<file path="src/rtl/frac_arith_pkg.sv">
// frac_arith_pkg: shared widths, state type and latency helper for the fractional multiplier.
// FRAC_MUL_RADIX4_EN selects the two-bits-per-cycle build.
package frac_arith_pkg;
    localparam int NI_DEF = 32;
    localparam int NO_DEF = 40;
`ifdef FRAC_MUL_RADIX4_EN
    localparam int MUL_SH = 2;
`else
    localparam int MUL_SH = 1;
`endif
    typedef enum logic {IDLE, RUN} state_t;
    function automatic int mul_latency(input int ni);
        return ni / MUL_SH;
    endfunction
endpackage

</file>
<file path="src/rtl/frac_multiplier_if.sv">
// frac_multiplier_if: request/operand/result bundle between a requester and frac_multiplier.
interface frac_multiplier_if import frac_arith_pkg::*; #(
    parameter int NI = NI_DEF,
    parameter int NO = NO_DEF
);
    logic          start;
    logic [NO:0]   q;
    logic [NI-1:0] b;
    logic          busy;
    logic          done;
    logic [NO+NI:0] p;
    modport master (output start, q, b, input busy, done, p);
    modport slave (input start, q, b, output busy, done, p);
endinterface

</file>
<file path="src/rtl/frac_mul_step.sv">
// frac_mul_step: one add-and-shift iteration; b and the low product bits share one shift field.
// FRAC_MUL_RADIX4_EN consumes two bits of b per step using a precomputed 3q.
module frac_mul_step import frac_arith_pkg::*; #(
    parameter int NI = NI_DEF,
    parameter int NO = NO_DEF
) (
    input  logic [NO:0]   i_acc,
    input  logic [NI-1:0] i_bl,
    input  logic [NO:0]   i_q,
`ifdef FRAC_MUL_RADIX4_EN
    input  logic [NO+2:0] i_q3,
`endif
    output logic [NO:0]   o_acc,
    output logic [NI-1:0] o_bl
);
    localparam int AW = NO + 1 + MUL_SH;
    logic [AW-1:0] w_add;
    logic [AW-1:0] w_sum;
`ifdef FRAC_MUL_RADIX4_EN
    assign w_add = (i_bl[1:0] == 2'd3) ? i_q3 :
                   i_bl[1] ? AW'({i_q, 1'b0}) :
                   i_bl[0] ? AW'(i_q) : '0;
`else
    assign w_add = i_bl[0] ? AW'(i_q) : '0;
`endif
    assign w_sum = AW'(i_acc) + w_add;
    // shifted-out sum bits enter the top of the field as consumed b bits leave the bottom
    assign {o_acc, o_bl} = {w_sum, i_bl[NI-1:MUL_SH]};
endmodule

</file>
<file path="src/rtl/frac_multiplier.sv">
// frac_multiplier: sequential shift-add p = q * b, exact 1.(no+ni) product.
// Define FRAC_MUL_RADIX4_EN for radix-4 (latency ni/2); default radix-2 (latency ni).
module frac_multiplier import frac_arith_pkg::*; #(
    parameter int NI = NI_DEF,
    parameter int NO = NO_DEF
) (
    input logic          clk,
    input logic          rst,
    frac_multiplier_if.slave bus
);
    localparam int CW = $clog2(NI) + 1;
    localparam logic [CW-1:0] LAST = CW'(mul_latency(NI) - 1);
`ifdef FRAC_MUL_RADIX4_EN
    if (NI % 2 != 0) begin : g_ni_odd
        $error("frac_multiplier: radix-4 build needs an even NI");
    end
    logic [NO+2:0] r_q3;
`endif
    state_t         r_state;
    logic [CW-1:0]  r_cnt;
    logic [NO:0]    r_q;
    logic [NO:0]    r_acc;
    logic [NI-1:0]  r_bl;
    logic           r_done;
    logic [NO+NI:0] r_p;
    logic [NO:0]    w_acc;
    logic [NI-1:0]  w_bl;
    frac_mul_step #(.NI(NI), .NO(NO)) u_step (
        .i_acc (r_acc),
        .i_bl  (r_bl),
        .i_q   (r_q),
`ifdef FRAC_MUL_RADIX4_EN
        .i_q3  (r_q3),
`endif
        .o_acc (w_acc),
        .o_bl  (w_bl)
    );
    assign bus.busy = r_state == RUN;
    assign bus.done = r_done;
    assign bus.p    = r_p;
    always_ff @(posedge clk or posedge rst) begin
        if (rst) begin
            r_state <= IDLE;
            r_cnt   <= '0;
            r_q     <= '0;
            r_acc   <= '0;
            r_bl    <= '0;
            r_done  <= 1'b0;
            r_p     <= '0;
`ifdef FRAC_MUL_RADIX4_EN
            r_q3    <= '0;
`endif
        end else begin
            r_done <= 1'b0;
            if (r_state == IDLE) begin
                if (bus.start) begin
                    r_state <= RUN;
                    r_cnt   <= '0;
                    r_q     <= bus.q;
                    r_acc   <= '0;
                    r_bl    <= bus.b;
`ifdef FRAC_MUL_RADIX4_EN
                    r_q3    <= {2'b0, bus.q} + {1'b0, bus.q, 1'b0};
`endif
                end
            end else begin
                r_acc <= w_acc;
                r_bl  <= w_bl;
                r_cnt <= r_cnt + CW'(1);
                if (r_cnt == LAST) begin
                    r_state <= IDLE;
                    r_done  <= 1'b1;
                    r_p     <= {w_acc, w_bl};
                end
            end
        end
    end
endmodule

</file>
<file path="src/flat_wrapper.sv">
// flat-port wrapper written by rule: the top's interface ports become plain ports
module frac_multiplier_flat import frac_arith_pkg::*;
#(
    parameter int NI = NI_DEF,
    parameter int NO = NO_DEF
)
  (clk, rst, bus_start, bus_q, bus_b, bus_busy, bus_done, bus_p);
  frac_multiplier_if #(.NI(NI), .NO(NO)) bus_i ();
  input logic clk;
  input logic rst;
  input wire logic [$bits(bus_i.start)-1:0] bus_start;
  input wire logic [$bits(bus_i.q)-1:0] bus_q;
  input wire logic [$bits(bus_i.b)-1:0] bus_b;
  output wire logic [$bits(bus_i.busy)-1:0] bus_busy;
  output wire logic [$bits(bus_i.done)-1:0] bus_done;
  output wire logic [$bits(bus_i.p)-1:0] bus_p;
  assign bus_i.start = bus_start;
  assign bus_i.q = bus_q;
  assign bus_i.b = bus_b;
  assign bus_busy = bus_i.busy;
  assign bus_done = bus_i.done;
  assign bus_p = bus_i.p;
  frac_multiplier #(.NI(NI), .NO(NO)) u_core (.clk(clk), .rst(rst), .bus(bus_i));
endmodule
</file>
<file path="config.mk">
export PLATFORM = asap7
export DESIGN_NAME = frac_multiplier_flat
export DESIGN_NICKNAME = d
export VERILOG_FILES = /design/src/rtl/frac_arith_pkg.sv /design/src/rtl/frac_multiplier_if.sv /design/src/rtl/frac_mul_step.sv /design/src/rtl/frac_multiplier.sv /design/src/flat_wrapper.sv
export SDC_FILE = /design/constraint.sdc
export NUM_CORES = 1
export LEC_CHECK = 0
export BUFFER_PORTS_ARGS = -buffer_cell BUFx2_ASAP7_75t_R
export CAP_MARGIN = 25
export CORE_MARGIN = 3
export CORE_UTILIZATION = 45
export CORNER = TC
export CTS_CLUSTER_DIAMETER = 5
export CTS_CLUSTER_SIZE = 14
export DETAILED_ROUTE_END_ITERATION = 12
export PLACE_DENSITY = 0.65
export SYNTH_ARGS = -nofsm -noshare
export SYNTH_HDL_FRONTEND = slang
export SYNTH_SLANG_ARGS = --single-unit
</file>
<file path="constraint.sdc">
# times in ps, capacitances in fF
create_clock -name clk -period 930 [get_ports clk]
set_clock_uncertainty 10 [all_clocks]
set_input_delay 232.5 -clock clk [delete_from_list [all_inputs] [get_ports clk]]
set_output_delay 232.5 -clock clk [all_outputs]
set_load 2 [all_outputs]
</file>
==> results.json <==
{
  "power_leakage_nw": 153,
  "chipHeight_um": 27.1,
  "wire_per_inst_um": 2.46,
  "fin_crit_ps": 528,
  "clock-sinks": 195,
  "maxCapViolations": 0,
  "grt-ovfl-total": 0,
  "die_w_um": 27.1,
  "cts_buffer_depth": 2,
  "ios": 151,
  "nets": 1807,
  "setup_slack_ps": 402,
  "whs_ps": 47.2,
  "numCtsBuffers": 17,
  "setup_tns_ps": 0,
  "crit_arrival_ps": 588,
  "period_share": 0.567,
  "yosys_warnings": 1,
  "grt_max_degree": 159,
  "track_usage": 0.0746,
  "first_iter_violations": 327,
  "cts_resized": 0,
  "clkTransAtPathRegs_ps": 19,
  "power_per_cell_area_nw_per_um2": 10300,
  "status": "finished, final reports clean",
  "netlist_top_cells_area": "DFFASRHQNx1 37%, NAND2x1 6.7%, OA21x2 5.9%",
  "hold_class": "reg -> reg",
  "hold_violations": 0,
  "fillers": 2308,
  "ys_ff_latch": 195,
  "p_sw_frac": 0.427,
  "pwr-share-seq": 0.267,
  "fmax_ghz": 1.90,
  "synth_top_cell_area_share": 0.369,
  "diodes": 0,
  "intPower_w": 0.00131,
  "start_util": 0.457,
  "hold_buffers": 0,
  "endpoint_kind": "register",
  "placed_area_um2": 216,
  "wl_mm": 4.66,
  "setup_viol": 0,
  "dp_slack_ps": 420,
  "cts_setup_buffers": 0,
  "critPathLaunchType": "register",
  "viasPerCell": 7.52,
  "synthArstFlopShare": 1.00,
  "htreeDepth": 4,
  "p_comb_frac": 0.648,
  "peakVddDrop_mv": 2.40,
  "max_slew.worst_pin.slew_ps": 219,
  "slew_viol_final": 0,
  "area_growth_pct": 11.4,
  "yosys.area.top_type": "DFFASRHQNx1",
  "cp_max_fo": 36,
  "crit_type": "reg -> reg",
  "cts_tree": "done",
  "port_buffers": 150,
  "drcViolationCount": 0,
  "rsz0062_at_grt": "no",
  "synth_ff_type": "DFFASRHQNx1",
  "finalInstanceArea_um2": 223,
  "coreArea_um2": 438,
  "synth_seq_area_share": 0.369,
  "syn_inst": 1467,
  "clock_latency_ps": 90,
  "cp.required_ps": 990,
  "drive_above_1_share": 0.357,
  "place_congestion": 0.560,
  "grt_first_pass_wirelength_mm": 7.02,
  "cts_root_buffer": "BUFx4",
  "firstDrtPassIters": 4,
  "yosysMostFrequentCell": "DFFASRHQNx1",
  "synth_common_cells": "195 x DFFASRHQNx1, 154 x NAND2x1, 135 x INVx1, 116 x OA21x2, 109 x AO21x1",
  "yosysUniqueCellTypes": 46,
  "power_switching_w": 0.000978,
  "grt_pass1_vias": 12500,
  "synth.avg_cell_area_um2": 0.136,
  "dp_hpwl_mm": 3.37,
  "p_clk_frac": 0.085,
  "dieArea_um2": 734,
  "synth.cell_area_um2": 200,
  "rows": 77,
  "maxSlewHeadroom": 0.317,
  "drtAntennaViolNets": 0,
  "routed-via-count": 14300
}
flip-flops by register name, summed over array words and instances (netlist names):
signal	count
u_core.r_cnt	6
u_core.r_bl	32
u_core.bus.done	1
u_core.bus.p	73
u_core.bus.busy	1
u_core.r_q	41
u_core.r_acc	41
final timing paths:
path                                     to  depth (start not counted)             from  slack (ps)
max                        u_core.bus.p[11]                          7  u_core.r_cnt[0]         402
min                          u_core.r_bl[8]                          1   u_core.r_bl[9]          47
max reg2reg                u_core.bus.p[11]                          7  u_core.r_cnt[0]         402
min reg2reg                  u_core.r_bl[8]                          1   u_core.r_bl[9]          47
max in group asynchronous  u_core.bus.p[19]                          5              rst         555
min in group asynchronous  u_core.r_acc[33]                          2              rst         146
power by group through the flow:
stage	Combinational (W)	Sequential [W]	Clock (W)
final	0.00149	0.000611	0.000194
after global routing	0.00155	0.000624	0.000205
after CTS	0.00148	0.000612	0.000198
after detailed placement	0.00148	0.000618	0
after global placement	0.00147	0.000617	0
after floorplan	0.00140	0.000531	0
cells by family (layout without fill, tap and decap cells):
kind of cell | Yosys count | count (layout) | synth area share
adder cells (fa/ha/maj) | 19 | 19 | 0.0128
AND/OR/NAND/NOR | 446 | 446 | 0.199
flip-flops | 195 | 195 | 0.369
AO/OA/AOI/OAI | 457 | 457 | 0.261
buffers and inverters | 249 | 330 | 0.0759
XOR/XNOR | 100 | 100 | 0.0813
other | 1 | 195 | 0.000219
worst max-delay path, stage by stage (launching register included):
cell,delay [ps]
DFFASRHQNx1,79
OR3x1,39
OR2x2,30
OR3x1,39
OR2x2,78
INVx3,80
BUFx3,72
OA21x2,38
per-stage QoR:
step,cells,utilization,power (W)
5_1_grt,1896,0.509,0.00238
4_1_cts,1893,0.506,0.00229
3_3_place_gp,1862,0.493,0.00208
6_report,1896,0.509,0.00229
2_1_floorplan,1661,-,0.00193
3_5_place_dp,1862,0.493,0.00210
layout by cell type, fill, tap and decap left out, drive strengths merged:
| master | count |
|---|---|
| DFFASRHQN | 195 |
| AND4 | 13 |
| AO31 | 16 |
| TIEHI | 195 |
| OR4 | 1 |
| OA21 | 116 |
| AO211 | 4 |
| AO32 | 38 |
| AOI22 | 5 |
| NAND2 | 154 |
| NOR2 | 61 |
| OAI21 | 36 |
| OA31 | 1 |
| NAND3 | 2 |
| MAJ | 18 |
| FA | 1 |
| AND3 | 61 |
| XOR2 | 42 |
| XNOR2 | 58 |
| OA33 | 1 |
| INV | 142 |
| AOI21 | 44 |
| AO22 | 5 |
| OAI22 | 11 |
| OA221 | 1 |
| OA211 | 49 |
| OA22 | 3 |
| OR2 | 33 |
| CKINVDC | 3 |
| AO221 | 9 |
| AO21 | 111 |
| AND5 | 2 |
| BUF | 185 |
| OR3 | 33 |
| AOI211 | 7 |
| AND2 | 86 |
area by class of cell:
class                   instances  area (um2)  area share
flip-flops and latches        195        73.9       0.332
repair buffers                163        13.3      0.0596
tie cells                     195        8.53      0.0383
clock buffers                  22        3.99      0.0179
inverters                     136        6.07      0.0272
clock inverters                 9        1.71     0.00765
well taps                     154        4.49      0.0201
multi-input cells            1022         111       0.498
metal layers:
layer / share of wire / vias up / track usage / routed length, um
M3: 0.45 / 801 / 0.135 / 2070
M7: 0 / - / 0 / 0
M6: 0 / 0 / 0 / 0
M2: 0.41 / 8095 / 0.183 / 1930
M1: - / 5273 / - / -
M5: 0.032 / 0 / 0.0214 / 151
M4: 0.11 / 96 / 0.0263 / 503
No activity file was read; power rests on OpenSTA's default activity.
